===== src/rtl/vga_pixel_arbiter.sv =====
// vga_pixel_arbiter: round-robin share of the VGA adapter pixel port among sprite drawers with burst-limited grants.
// Optional VGA_CLIP_EN: accepted pixels outside the 160x120 frame are consumed but not written.
module vga_pixel_arbiter #(
    parameter int NUM_REQ   = 3,
    parameter int X_W       = 8,
    parameter int Y_W       = 7,
    parameter int C_W       = 3,
    parameter int MAX_BURST = 16
) (
    input  logic                   clk,
    input  logic                   reset,
    input  logic [NUM_REQ-1:0]     req,
    input  logic [NUM_REQ-1:0]     pix_valid,
    input  logic [NUM_REQ*X_W-1:0] x_in,
    input  logic [NUM_REQ*Y_W-1:0] y_in,
    input  logic [NUM_REQ*C_W-1:0] colour_in,
    output logic [NUM_REQ-1:0]     grant,
    output logic [X_W-1:0]         vga_x,
    output logic [Y_W-1:0]         vga_y,
    output logic [C_W-1:0]         vga_colour,
    output logic                   vga_writeEn,
    output logic                   busy
);
    localparam int IW = NUM_REQ > 1 ? $clog2(NUM_REQ) : 1;
    typedef enum logic {S_IDLE, S_OWN} state_t;
    state_t               r_state;
    logic [NUM_REQ-1:0]   r_grant;
    logic [IW-1:0]        r_owner;
    logic [IW-1:0]        r_last;
    logic [7:0]           r_burst_cnt;
    logic [X_W-1:0]       r_x;
    logic [Y_W-1:0]       r_y;
    logic [C_W-1:0]       r_c;
    logic                 r_we;
    logic [X_W-1:0]       w_x [NUM_REQ];
    logic [Y_W-1:0]       w_y [NUM_REQ];
    logic [C_W-1:0]       w_c [NUM_REQ];
    logic [IW-1:0]        w_idx;
    logic [IW-1:0]        w_win;
    logic                 w_acc;
    logic                 w_wr;
    logic                 w_others;
    logic [7:0]           w_cnt_nx;
    genvar g;
    for (g = 0; g < NUM_REQ; g++) begin : g_unpack
        assign w_x[g] = x_in[g*X_W +: X_W];
        assign w_y[g] = y_in[g*Y_W +: Y_W];
        assign w_c[g] = colour_in[g*C_W +: C_W];
    end
    // Descending scan so the last hit is the nearest requester after r_last.
    always_comb begin
        w_idx = '0;
        w_win = '0;
        for (int i = NUM_REQ; i >= 1; i--) begin
            w_idx = IW'((32'(r_last) + 32'(i)) % NUM_REQ);
            if (req[w_idx]) w_win = w_idx;
        end
    end
    assign w_acc    = (r_state == S_OWN) && pix_valid[r_owner];
    assign w_cnt_nx = r_burst_cnt + 8'(w_acc);
    assign w_others = |(req & ~r_grant);
`ifdef VGA_CLIP_EN
    assign w_wr = w_acc && (32'(w_x[r_owner]) < 32'd160) && (32'(w_y[r_owner]) < 32'd120);
`else
    assign w_wr = w_acc;
`endif
    always_ff @(posedge clk) begin
        if (reset) begin
            r_state     <= S_IDLE;
            r_grant     <= '0;
            r_owner     <= '0;
            r_last      <= IW'(NUM_REQ - 1);
            r_burst_cnt <= '0;
            r_x         <= '0;
            r_y         <= '0;
            r_c         <= '0;
            r_we        <= 1'b0;
        end else begin
            r_we <= w_wr;
            if (w_wr) begin
                r_x <= w_x[r_owner];
                r_y <= w_y[r_owner];
                r_c <= w_c[r_owner];
            end
            case (r_state)
                S_IDLE: begin
                    if (|req) begin
                        r_state     <= S_OWN;
                        r_grant     <= NUM_REQ'(1) << w_win;
                        r_owner     <= w_win;
                        r_last      <= w_win;
                        r_burst_cnt <= '0;
                    end
                end
                S_OWN: begin
                    if (!req[r_owner]) begin
                        r_state     <= S_IDLE;
                        r_grant     <= '0;
                        r_burst_cnt <= '0;
                    end else if (w_cnt_nx == 8'(MAX_BURST)) begin
                        r_burst_cnt <= '0;
                        if (w_others) begin
                            r_state <= S_IDLE;
                            r_grant <= '0;
                        end
                    end else begin
                        r_burst_cnt <= w_cnt_nx;
                    end
                end
                default: r_state <= S_IDLE;
            endcase
        end
    end
    assign grant       = r_grant;
    assign busy        = |r_grant;
    assign vga_x       = r_x;
    assign vga_y       = r_y;
    assign vga_colour  = r_c;
    assign vga_writeEn = r_we;
endmodule


===== config.mk =====
export PLATFORM = asap7
export DESIGN_NAME = vga_pixel_arbiter
export DESIGN_NICKNAME = d
export VERILOG_FILES = /design/src/rtl/vga_pixel_arbiter.sv
export SDC_FILE = /design/constraint.sdc
export NUM_CORES = 1
export LEC_CHECK = 0
export BUFFER_PORTS_ARGS = -buffer_cell BUFx2_ASAP7_75t_R
export CAP_MARGIN = 20
export CELL_PAD_IN_SITES_DETAIL_PLACEMENT = 2
export CELL_PAD_IN_SITES_GLOBAL_PLACEMENT = 2
export CORE_MARGIN = 1.2
export CORE_UTILIZATION = 33
export CORNER = WC
export DETAILED_ROUTE_END_ITERATION = 10
export PLACE_DENSITY = 0.89
export RECOVER_POWER = 50
export SYNTH_ARGS = -nofsm -noshare
export SYNTH_HDL_FRONTEND = slang
export SYNTH_SLANG_ARGS = --single-unit

===== constraint.sdc =====
# times in ps, capacitances in fF
create_clock -name clk -period 720 [get_ports clk]
set_clock_uncertainty 5 [all_clocks]
set_input_delay 72 -clock clk [delete_from_list [all_inputs] [get_ports clk]]
set_output_delay 72 -clock clk [all_outputs]
set_load 5 [all_outputs]

* After elaboration in Yosys (flattened, before gate mapping)
Cells that the tools add are included.
Cells by class: add/sub/neg operators 4, div/mod/pow operators 3, $lt $le $gt $ge 5, equality and inequality tests 4, shifts and indexed selects 1, mux-type cells 36, bitwise logic cells 4, reductions and logical operators 6
Operator list (number):
- 32-bit by 2-bit modulo with 32-bit output (second input constant) | 3
- 8-bit two-way mux | 5
- 3-bit two-way mux | 6
- 8-bit binary-select mux with 2-bit select | 1
- 8-bit case mux with 2 select lines | 1
- 7-bit binary-select mux with 2-bit select | 1
- 7-bit two-way mux | 2
- 2-bit by 3-bit < comparator with 1-bit output (second input constant) | 4
- 1-bit binary-select mux with 2-bit select | 5
- 1-bit two-way mux | 9
- 3-bit OR reduction | 3
- 8-bit by 1-bit adder with 8-bit output | 1
- 8-bit by 5-bit equality test with 1-bit output (second input constant) | 1
- 2-bit by 2-bit adder with 3-bit output (second input constant) | 2
- 3-bit binary-select mux with 2-bit select | 1
- 2-bit two-way mux | 3
- 3-bit case mux with 2 select lines | 1
- 2-bit by 1-bit adder with 3-bit output (second input constant) | 1
- 3-bit bitwise AND | 1
- 3-bit >= comparator (second input constant) | 1
- 3-bit by 2-bit != test with 1-bit output (second input constant) | 1
- 3-bit != test (second input constant) | 1
- 2-bit inverter with 3-bit output | 1
- 3-bit inverter | 1
- other kinds (7) | 7
Word-level totals: bits in registers 35, bits of input ports 62, output and inout port bits 23, logic and storage cells 72

* Depth between registers and ports, before layout
Gate-level depths: netlist (run 1).
word-level depth 10, mapped depth 8, mapped depth without buffers 7

* Worst setup path before layout (run 1)
No wires, ideal clock.
path type register -> register, from register r_owner[1], to register r_grant[1], in the netlist grant[1], library setup time 27.3 ps, data arrival time 405.0 ps, required time 687.7 ps, path slack 282.6 ps, stages on the path, launching flop included 9, path buffers 1, clock period less this slack 437.4 ps, cells stage by stage DFFHQNx1 > NAND2x1 > OA211x2 > OA21x2 > AO32x1 > AO21x2 > NAND2x1 > AO32x1 > BUFx3
On the way: cells in the longest elaborated chain, start to end 7, elaborated cells on any way between the ends 12, classes of those cells 1 x add/sub; 3 x eq/ne; 6 x mux; 2 x reduce/logical
RTL lines:
- start, declared | line 28 | logic [IW-1:0] r_owner;
- start signal, assigned | line 90 | r_owner <= w_win;
- 1-bit binary-select mux with 2-bit select | line 59 | assign w_acc = (r_state == S_OWN) && pix_valid[r_owner];
- 1-bit two-way mux (implied by the code) | line 59
- 1-bit logical AND | line 59
- 8-bit by 1-bit adder with 8-bit output | line 60 | assign w_cnt_nx = r_burst_cnt + 8'(w_acc);
- 8-bit by 5-bit equality test with 1-bit output | line 100 | end else if (w_cnt_nx == 8'(MAX_BURST)) begin
- 3-bit by 2-bit != test with 1-bit output (no line)
- 3-bit AND reduction (no line)
- end signal, assigned | line 89 | r_grant <= NUM_REQ'(1) << w_win;
- end, declared | line 27 | logic [NUM_REQ-1:0] r_grant;
Parallel ways exist; a longest one is shown, timed or not. The select of a mux whose other input is x is not followed. A chain may end at the register's enable or synchronous reset.

* Worst setup path in the final report (run 1)
from register r_owner[1], to register r_grant[0], in the netlist grant[0]
The elaborated chain is that of the path after synthesis.

==> results of run 1 <==
final timing paths:
check / from / end / slack [ps] / cells after the start
setup / recovery: r_owner[1]$_SDFFE_PP0P_ / grant[0]$_SDFFE_PP0P_ / 180 / 7
hold / removal: reset / grant[2]$_SDFFE_PP0P_ / 29 / 2
setup reg to reg: r_owner[1]$_SDFFE_PP0P_ / grant[0]$_SDFFE_PP0P_ / 180 / 7
hold reg to reg: vga_x[2]$_SDFFE_PP0P_ / vga_x[2]$_SDFFE_PP0P_ / 92 / 2
stage by stage:
stage	area [sq um]	worst slack [ps]	power, mW	util (%)	std cells
3_3_place_gp	37.9	222	0.0937	41.7	406
2_1_floorplan	31.0	283	0.0835	-	268
5_1_grt	38.4	148	0.119	42.3	413
4_1_cts	38.4	209	0.116	42.3	413
3_5_place_dp	37.9	214	0.0943	41.7	406
6_report	38.4	180	0.115	42.3	413
power breakdown:
part,leakage (nW),internal (mW),switching [mW]
Clock,7.66,0.00801,0.0150
Combinational,337,0.0187,0.0212
Sequential,91.0,0.0490,0.00289
Total,436,0.0757,0.0391
state kept, by name, indices dropped and copies added (netlist names):
name,cells
r_last,1
vga_colour,3
vga_x,8
r_state,1
grant,3
r_owner,2
vga_writeEn,1
vga_y,7
r_burst_cnt,8
layout by cell type (no fill, tap or decap), drive strengths merged:
master  instances
AO32            2
AND2           24
INV            39
OR3             6
AO221          20
OAI21           4
NOR2            7
NOR3            1
AOI211          1
AOI21           5
DFFHQN         34
AO22            1
XNOR2           1
OA31            1
OR2             6
AND4            2
BUF            93
AND3           24
OA211           5
OR4             4
NAND2          26
AO222           1
AO21           29
OA21            6
AND5            1
layout make-up:
type                            count  area (sq um)
Clock buffer                        6         0.481
Fill cell                         653          52.4
Multi-Input combinational cell    177          17.9
Sequential cell                    34          9.91
Clock inverter                      1        0.0729
Timing Repair Buffer               87          6.34
Inverter                           38          1.68
Tap cell                           70          2.04
metal layers:
| metal | routed length (um) | GRT usage, % | vias up |
|---|---|---|---|
| M1 | - | - | 1071 |
| M2 | 349 | 15.2 | 1458 |
| M3 | 405 | 14.4 | 152 |
| M4 | 58 | 2.21 | 59 |
| M5 | 68 | 3.58 | 0 |
| M6 | 0 | 0 | 0 |
| M7 | 0 | 0 | - |
cells by family after synthesis:
family,Yosys count,share of synthesized area (%)
and+or+nand+nor,101,29.3
AOI/OAI and AO/OA,75,27.9
buffers and inverters,57,10.2
DFF,34,32.0
xor gates and xnor gates,1,0.518
==> Flow_metrics.wiki, run 1 <==
{| class="wikitable"
! Metric !! Value
|-
| Clock buffers created by TritonCTS || 5
|-
| Time the final worst path needs with I/O delays and setup || 540 ps
|-
| Crit path kind || reg2reg
|-
| Clock transition at the register clock pins on the worst setup and hold paths after CTS || 52 ps
|-
| Initial Utilization || 34.1%
|-
| Layout Area Growth over Synthesis || 24.1%
|-
| Library cell appearing most often on the critical path || AO21x1_ASAP7_75t_R
|-
| Period utilization || 74.9%
|-
| Count of pins over their slew limit || 0
|-
| Max Buffers Root-to-Sink || 2
|-
| Most used standard cell by instance count after synthesis || INVx1_ASAP7_75t_R
|-
| Most numerous cell types in the synthesized netlist || INVx1_ASAP7_75t_R, DFFHQNx1_ASAP7_75t_R, AO21x1_ASAP7_75t_R, NAND2x1_ASAP7_75t_R
|-
| Startpoint type of the worst setup path || flip-flop
|-
| Deepest level of the CTS H-tree || 2
|-
| Areal power density over the cells || 3000 nW/um^2
|-
| Synthesized area per cell || 0.116 sq um
|-
| Residual antenna-violating net count after detailed routing || 0
|-
| Number of buffer and inverter stages on the critical path || 1
|-
| Most area-hungry cell type in the Yosys netlist || DFFHQNx1_ASAP7_75t_R
|-
| Crit. End Element || flip-flop
|-
| Data required time of the worst path || 774 ps
|-
| Slowest stage delay, CP || 127 ps
|-
| Total of hold buffers inserted after clock tree synthesis || 0
|-
| Synthesized flop and latch total || 34
|-
| Outcome || finished clean
|-
| Post-cts resize count || 0
|-
| Net total in the final layout || 405
|-
| Clk Latency, worst-skew pair || 78 ps
|-
| Clk sink count || 34
|-
| Residual DRC || 0
|-
| Crit path max fanout || 19
|-
| Via count of the first global-routing pass || 2719
|-
| Width of the chip || 12.1 um
|-
| Sequential-to-total area share from yosys stat || 32.0%
|-
| Arrival @ worst endpoint || 593 ps
|-
| Wire length of the first global-routing pass || 1.37 mm
|-
| Net count of the mapped netlist || 330
|-
| Count of input and output buffers || 84
|-
| Die Outline Area || 146 sq um
|-
| Worst ir drop on vdd || 0.000686 V
|-
| Synth cell types || 30
|-
| Critical-path cell list || INVx1 > AO21x1 > AO22x1 > NAND2x1 > AO21x2 > AND4x1 > AO21x1
|-
| Top FF cell, synth || DFFHQNx1_ASAP7_75t_R
|-
| Min Hold Slack || 29.2 ps
|-
| Yosys warns || 1
|-
| Standard cell with the maximum stage delay on the critical path || DFFHQNx1_ASAP7_75t_R
|-
| Pre-Repair DR Iteration Count || 5
|-
| FP Rows || 35
|-
| CTS tree || built
|-
| Iteration-0 DRC count of the detailed router || 83
|-
| Final routed wire length divided by cell count || 2.14 um
|-
| Global route total overflow || 0
|-
| Hold Crit Class || in2reg
|-
| Fraction of final layout cells sized beyond drive strength 1 || 41.1%
|-
| Clock root buffer || BUFx2_ASAP7_75t_R
|-
| Top cell family by delay on the critical path || compound AO/OA/AOI/OAI gates
|-
| Final hold viol count || 0
|-
| Number of antenna repair diodes || 0
|-
| Post-CTS repair timing setup buffer count || 0
|-
| Max Clk Rate || 1.85 GHz
|-
| Standard cell core area || 90.8 sq um
|-
| Total half-perimeter wirelength after legalization and detailed placement || 680 um
|-
| Final Wtd Congestion || 0.522
|-
| Number of violations of the max-capacitance limit || 0
|-
| Post-detailed-routing wire length || 882 um
|-
| Maximum number of pins on one net before global-route repair || 42
|-
| Cell types with the largest area share after synthesis || DFFHQNx1_ASAP7_75t_R, AO221x1_ASAP7_75t_R, AO21x1_ASAP7_75t_R, NAND2x1_ASAP7_75t_R, AND2x2_ASAP7_75t_R
|-
| Gate count after technology mapping || 268
|-
| Share of flip-flops with an asynchronous set or reset after synthesis || 0%
|-
| Setup total negative slack || 0 ps
|-
| Slew at the pin closest to its max-slew limit || 268 ps
|-
| Relative slew margins || 16.4%
|-
| Finish-stage setup viols || 0
|-
| Via count || 2740
|-
| Leakage || 436 nW
|-
| Total global-route track usage || 7.25%
|-
| Average vias per placed instance || 6.63
|-
| Unrepaired setup endpoints after global routing || no
|-
| Boundary pin count || 85
|-
| Top-area cell type share of the netlist area || 32.0%
|-
| Cell Area, Synth || 31.0 sq um
|-
| Die height || 12.1 um
|}
(Power assumes the default switching activity.)
==> inputs of run 2 (changes only) <==
- ABC_AREA: default -> 1
- CORE_UTILIZATION: 33 -> 31
- PLACE_DENSITY: 0.89 -> 0.84
- clock period: 720 -> 540 ps (I/O delays scaled with it)
==> Flow_metrics.wiki, run 2 <==
{| class="wikitable"
! Metric !! Value
|-
| Outcome || finished clean
|-
| Via count of the first global-routing pass || 2806
|-
| Max Clk Rate || 1.85 GHz
|-
| Crit path max fanout || 5
|-
| Standard cell core area || 102 sq um
|-
| Cell Area, Synth || 33.1 sq um
|-
| Most used standard cell by instance count after synthesis || INVx1_ASAP7_75t_R
|-
| Sequential-to-total area share from yosys stat || 30.0%
|-
| Top-area cell type share of the netlist area || 30.0%
|-
| Net total in the final layout || 422
|-
| Placed Instance Area || 39.8 sq um
|-
| Die height || 12.7 um
|-
| Count of pins over their slew limit || 0
|-
| Hold Crit Class || in2reg
|-
| Slowest stage delay, CP || 92 ps
|-
| Reg2Reg Setup Slack || 0.9 ps
|-
| Initial Utilization || 32.3%
|-
| M4 layer wire length in the routed design || 79 um
|-
| Gate count after technology mapping || 287
|-
| Via count || 2756
|-
| Maximum number of pins on one net before global-route repair || 28
|-
| Fraction of final layout cells sized beyond drive strength 1 || 49.6%
|-
| Startpoint of the most critical hold path || reset
|-
| Clock root buffer || BUFx2_ASAP7_75t_R
|-
| Residual antenna-violating net count after detailed routing || 0
|-
| Yosys warns || 1
|-
| Crit path kind || reg2reg
|-
| Most area-hungry cell type in the Yosys netlist || DFFHQNx1_ASAP7_75t_R
|-
| Average vias per placed instance || 6.34
|-
| Net count of the mapped netlist || 349
|-
| Arrival @ worst endpoint || 590 ps
|-
| Pre-Repair DR Iteration Count || 4
|-
| Total global-route track usage || 6.69%
|-
| Non-filler cells, final || 435
|-
| Synthesized flop and latch total || 34
|-
| Synth cell types || 28
|-
| Relative slew margins || 18.2%
|-
| Final routed wire length divided by cell count || 2.11 um
|-
| Layout Area Growth over Synthesis || 23.9%
|-
| Share of flip-flops with an asynchronous set or reset after synthesis || 0%
|-
| FILL cells || 685
|-
| Standard cell with the maximum stage delay on the critical path || DFFHQNx1_ASAP7_75t_R
|-
| Boundary pin count || 85
|-
| FP Rows || 37
|-
| Crit. End Element || flip-flop
|-
| Deepest level of the CTS H-tree || 2
|-
| Clk Latency, worst-skew pair || 78 ps
|-
| Clk sink count || 34
|-
| Areal power density over the cells || 4680 nW/um^2
|-
| Period utilization || 99.8%
|-
| Total placed cells including tap cells || 423
|-
| Global route total overflow || 0
|-
| Leading cell type in the layout, fill and taps excluded || BUFx2_ASAP7_75t_R
|-
| Highest-count cells in the layout ignoring fill and taps || BUFx2_ASAP7_75t_R, INVx1_ASAP7_75t_R, DFFHQNx1_ASAP7_75t_R
|-
| Final Wtd Congestion || 0.559
|-
| Slew at the pin closest to its max-slew limit || 262 ps
|-
| Clock buffers created by TritonCTS || 5
|-
| Leakage || 486 nW
|-
| Max Buffers Root-to-Sink || 2
|-
| Number of violations of the max-capacitance limit || 0
|-
| Startpoint type of the worst setup path || flip-flop
|-
| Cell types with the largest area share after synthesis || DFFHQNx1_ASAP7_75t_R, AO21x1_ASAP7_75t_R, AND2x2_ASAP7_75t_R, AO221x1_ASAP7_75t_R, BUFx2_ASAP7_75t_R
|-
| Data required time of the worst path || 591 ps
|-
| Unrepaired setup endpoints after global routing || yes
|-
| DRT M2 WL || 364 um
|-
| Critical-path cell list || BUFx3 > OAI21x1 > NOR2x1 > OAI21x1 > BUFx3 > AND2x2 > OAI21x1 > AOI21x1 > NAND2x1 > OAI21x1 > NAND3x2 > AND2x4 > NOR2x2
|-
| M3 wire len || 420 um
|-
| Number of antenna repair diodes || 0
|-
| Final hold viol count || 0
|-
| CTS tree || built
|-
| Most numerous cell types in the synthesized netlist || INVx1_ASAP7_75t_R, BUFx2_ASAP7_75t_R, DFFHQNx1_ASAP7_75t_R, AO21x1_ASAP7_75t_R, AND2x2_ASAP7_75t_R
|-
| Wire length of the first global-routing pass || 1.41 mm
|-
| Total half-perimeter wirelength after legalization and detailed placement || 713 um
|-
| Clock transition at the register clock pins on the worst setup and hold paths after CTS || 53 ps
|-
| Synthesized area per cell || 0.115 sq um
|-
| Source of the critical timing path || r_owner[0]$_SDFFE_PP0P_
|-
| Die Outline Area || 162 sq um
|-
| Worst ir drop on vdd || 0.00131 V
|-
| Start of the worst register-to-register path || r_owner[0]$_SDFFE_PP0P_
|-
| Non-Filler Cell Area, Final || 41.0 sq um
|-
| Finish-stage setup viols || 0
|-
| Time the final worst path needs with I/O delays and setup || 539 ps
|-
| Post-detailed-routing wire length || 919 um
|-
| Residual DRC || 0
|-
| Count of input and output buffers || 84
|-
| Library cell appearing most often on the critical path || OAI21x1_ASAP7_75t_R
|-
| Iteration-0 DRC count of the detailed router || 76
|-
| Setup total negative slack || 0 ps
|-
| Top FF cell, synth || DFFHQNx1_ASAP7_75t_R
|-
| Width of the chip || 12.7 um
|}
==> run 2: cell types whose count changed in the layout (fill, tap and decap cells not counted), moves of 5 or more <==
cell / delta
OA211x2_ASAP7_75t_R: +15
BUFx3_ASAP7_75t_R: +5
AND3x1_ASAP7_75t_R: -21
BUFx2_ASAP7_75t_R: +9
AND2x2_ASAP7_75t_R: +6
NOR2x1_ASAP7_75t_R: +5
OR2x2_ASAP7_75t_R: -6
AOI21x1_ASAP7_75t_R: +5
INVx1_ASAP7_75t_R: +9
NAND2x1_ASAP7_75t_R: -15
==> run 2: kinds of logic (layout without fill, tap and decap cells) <==
family                    after synthesis  after routing  synth area share, %
AOI/OAI and AO/OA                      95             95                 32.1
xor gates and xnor gates                2              2                0.970
buffers and inverters                  83            157                 14.2
DFF                                    34             34                 30.0
and+or+nand+nor                        73             73                 22.7
==> run 2: per-layer routing <==
layer	track usage (%)	share of wire, %	up-vias
M3	13.0	46	150
M2	14.8	40	1464
M1	-	-	1088
M6	0	0	0
M7	0	0	-
M4	2.11	8.6	54
M5	2.80	5.8	0
==> run 2: critical path: cells and delay by family, from the launching register on <==
| family | cells | cell delay, ps |
|---|---|---|
| AND/OR/NAND/NOR | 6 | 162 |
| AO/OA/AOI/OAI | 5 | 161 |
| buffers and inverters | 2 | 93 |
| flip-flops | 1 | 92 |
==> run 2: layout make-up <==
| type | instances | area, sq um | share of cell area (%) |
|---|---|---|---|
| Inverter | 49 | 2.23 | 5.44 |
| Multi-Input combinational cell | 170 | 18.6 | 45.3 |
| Tap cell | 74 | 2.16 | 5.26 |
| Sequential cell | 34 | 9.91 | 24.2 |
| Clock buffer | 8 | 0.758 | 1.85 |
| Timing Repair Buffer | 100 | 7.36 | 18.0 |
==> run 2: worst paths after layout <==
check	endpoint	cells after the start
worst max-delay path	grant[0]$_SDFFE_PP0P_	13
worst min-delay path	grant[2]$_SDFFE_PP0P_	3
worst max register to register	grant[0]$_SDFFE_PP0P_	13
worst min register to register	r_burst_cnt[4]$_SDFFE_PP0P_	2
==> run 2: repair_timing <==
action                                  CTS  global route
setup buffers                             2             1
pin swaps                                 0             8
resized for setup                         2             3
endpoints found under the setup margin    7             7
hold buffers                              1             0
endpoints found under the hold margin     2             0
==> run 2: per-stage QoR <==
| stage | utilization, % | worst slack [ps] | total power [mW] | hold slack (ps) |
|---|---|---|---|---|
| 2_1_floorplan | - | -7.92 | 0.140 | 82.5 |
| 3_3_place_gp | 38.8 | -1.27 | 0.154 | 92.8 |
| 3_5_place_dp | 38.8 | -13.8 | 0.156 | 93.4 |
| 4_1_cts | 39.8 | 0.661 | 0.193 | 22.2 |
| 5_1_grt | 40.0 | -22.7 | 0.199 | 20.2 |
| 6_report | 40.0 | 0.908 | 0.192 | 23.7 |
==> run 2: report_power, final <==
group / switching, mW / total, mW / internal (mW)
clock: 0.0201 / 0.0376 / 0.0175
sequential: 0.00317 / 0.0725 / 0.0693
combinational: 0.0438 / 0.0817 / 0.0376
total: 0.0671 / 0.192 / 0.124
==> inputs of run 3 (changes only) <==
- CORE_UTILIZATION: 31 -> 28
- PLACE_DENSITY: 0.84 -> 0.8
- RECOVER_POWER: 50 -> default
- clock period: 540 -> 434 ps (I/O delays scaled with it)
==> Flow_metrics.wiki, run 3 (synthesized netlist as in run 2, its figures left out) <==
{| class="wikitable"
! Metric !! Value
|-
| FP Rows || 39
|-
| Clock transition at the register clock pins on the worst setup and hold paths after CTS || 32 ps
|-
| Crit path max fanout || 7
|-
| Standard cell with the maximum stage delay on the critical path || DFFHQNx1_ASAP7_75t_R
|-
| Fraction of final layout cells sized beyond drive strength 1 || 54.5%
|-
| Count of pins over their slew limit || 0
|-
| Boundary pin count || 85
|-
| M4 layer wire length in the routed design || 64 um
|-
| Combinational share of power || 44.3%
|-
| Clk sink count || 34
|-
| M3 wire len || 436 um
|-
| Final core utilization || 38.7%
|-
| Hold Crit Class || in2reg
|-
| End of the critical path || grant[0]$_SDFFE_PP0P_
|-
| Data required time of the worst path || 488 ps
|-
| Residual antenna-violating net count after detailed routing || 0
|-
| Slowest stage delay, CP || 94 ps
|-
| Count of cells along the worst register-to-register path || 15
|-
| Startpoint type of the worst setup path || flip-flop
|-
| Final routed wire length divided by cell count || 1.95 um
|-
| Worst R2R End || grant[0]$_SDFFE_PP0P_
|-
| Min Hold Slack || 14.4 ps
|-
| Time the final worst path needs with I/O delays and setup || 516 ps
|-
| Wire length of the first global-routing pass || 1.44 mm
|-
| Relative slew margins || 68.9%
|-
| Max Buffers Root-to-Sink || 2
|-
| Part of the total power dissipated in the clock network || 18.3%
|-
| Sequential cell fraction of total power || 37.4%
|-
| Reg2Reg Setup Slack || -82 ps
|-
| Max Clk Rate || 1.94 GHz
|-
| Final hold viol count || 0
|-
| Setup total negative slack || -700 ps
|-
| Power spent charging and discharging nets || 0.0830 mW
|-
| Die height || 13.3 um
|-
| Average vias per placed instance || 6.10
|-
| Number of violations of the max-capacitance limit || 0
|-
| Crit. End Element || flip-flop
|-
| Highest-count cells in the layout ignoring fill and taps || BUFx2_ASAP7_75t_R, INVx1_ASAP7_75t_R, DFFHQNx1_ASAP7_75t_R
|-
| Finish-stage setup viols || 11
|-
| Initial Utilization || 29.1%
|-
| Iteration-0 DRC count of the detailed router || 56
|-
| Number of antenna repair diodes || 0
|-
| Arrival @ worst endpoint || 571 ps
|-
| Maximum number of pins on one net before global-route repair || 27
|-
| Net total in the final layout || 455
|-
| Width of the chip || 13.3 um
|-
| Violations in the final reports || negative setup slack
|-
| Global route total overflow || 0
|-
| Worst ir drop on vdd || 0.00240 V
|-
| Clock root buffer || BUFx4_ASAP7_75t_R
|-
| CTS tree || built
|-
| Internal power consumption || 0.158 mW
|-
| Total global-route track usage || 6.26%
|-
| Start of the worst register-to-register path || r_owner[0]$_SDFFE_PP0P_
|-
| Period utilization || 119%
|-
| Areal power density over the cells || 5490 nW/um^2
|-
| Worst setup slack after layout || -82.4 ps
|-
| Residual DRC || 0
|-
| Critical-path cell list || BUFx3 > INVx4 > NOR2x2 > NOR2x1 > OAI21x1 > BUFx6f > NOR2x2 > NAND2x2 > OAI21x1 > NAND2x1 > NAND2x1 > OAI21x1 > NAND3x2 > AND2x4 > NOR2x2
|-
| Via count of the first global-routing pass || 2955
|-
| Share of total power consumed by net switching || 34.3%
|-
| Post-detailed-routing wire length || 917 um
|-
| Crit path kind || reg2reg
|-
| Slew at the pin closest to its max-slew limit || 99.6 ps
|-
| Final Wtd Congestion || 0.531
|-
| Deepest level of the CTS H-tree || 2
|-
| Unrepaired setup endpoints after global routing || yes
|-
| Clock buffers created by TritonCTS || 5
|-
| Clk Latency, worst-skew pair || 79 ps
|-
| DRT M2 WL || 362 um
|-
| Source of the critical timing path || r_owner[0]$_SDFFE_PP0P_
|-
| Count of input and output buffers || 84
|-
| Total half-perimeter wirelength after legalization and detailed placement || 718 um
|-
| Leakage || 552 nW
|-
| Die Outline Area || 176 sq um
|-
| Outcome || finished with violations
|-
| Pre-Repair DR Iteration Count || 5
|-
| Via count || 2871
|-
| Standard cell core area || 114 sq um
|-
| Leading cell type in the layout, fill and taps excluded || BUFx2_ASAP7_75t_R
|-
| Layout Area Growth over Synthesis || 32.9%
|}
==> run 3: what timing repair did <==
action,CTS,global route
gates resized for setup,7,9
hold endpoints to repair,2,0
hold buffers,1,0
endpoints found under the setup margin,12,10
setup buffers,8,7
pin swaps,7,14
==> run 3: cell type report <==
type	count	area [sq um]
clock buffers	6	0.627
well taps	78	2.27
fillers	741	69.8
multi-input cells	170	18.8
repair buffers	133	10.0
inverters	49	2.26
flip-flops and latches	34	9.91
clock inverters	1	0.0729
==> run 3: critical path, delay by kind of cell, from the launching register on <==
family / cells / cell delay [ps]
DFF: 1 / 94
buffers and inverters: 3 / 92
and+or+nand+nor: 9 / 212
AOI/OAI and AO/OA: 3 / 89
==> run 3: power groups by stage <==
stage	Combinational (mW)	Clock [mW]	Sequential [mW]
floorplan	0.0804	0	0.0933
global placement	0.102	0	0.0934
detailed placement	0.103	0	0.0935
CTS	0.105	0.0457	0.0906
global route	0.113	0.0483	0.0907
finish	0.107	0.0442	0.0902
==> run 3: metrics by stage <==
| stage | setup slack (ps) | cells | power (mW) | area (sq um) |
|---|---|---|---|---|
| final | -82.4 | 471 | 0.242 | 44.0 |
| after global routing | -109 | 471 | 0.252 | 44.0 |
| after CTS | -74.2 | 465 | 0.241 | 43.2 |
| after detailed placement | -88.3 | 450 | 0.197 | 41.7 |
| after global placement | -76.4 | 450 | 0.195 | 41.7 |
| after floorplan | -108 | 287 | 0.174 | 33.2 |
==> run 3: worst min path at each step <==
stage	startpoint	end	slack (ps)	cells after the start
2_1_floorplan	reset	grant[1]$_SDFFE_PP0P_	72	2
3_3_place_gp	reset	grant[2]$_SDFFE_PP0P_	82	2
3_5_place_dp	reset	grant[1]$_SDFFE_PP0P_	83	2
6_report	reset	grant[2]$_SDFFE_PP0P_	14	3
4_1_cts	reset	grant[2]$_SDFFE_PP0P_	15	3
5_1_grt	reset	grant[2]$_SDFFE_PP0P_	17	3
==> run 3: metal layers <==
layer  vias up  share of wire [%]  GRT usage, %
M7           -                  0             0
M4          55                7.0          1.76
M1        1152                  -             -
M2        1519                 39          13.5
M6           0                  0             0
M5           0                5.9          2.94
M3         145                 48          12.3
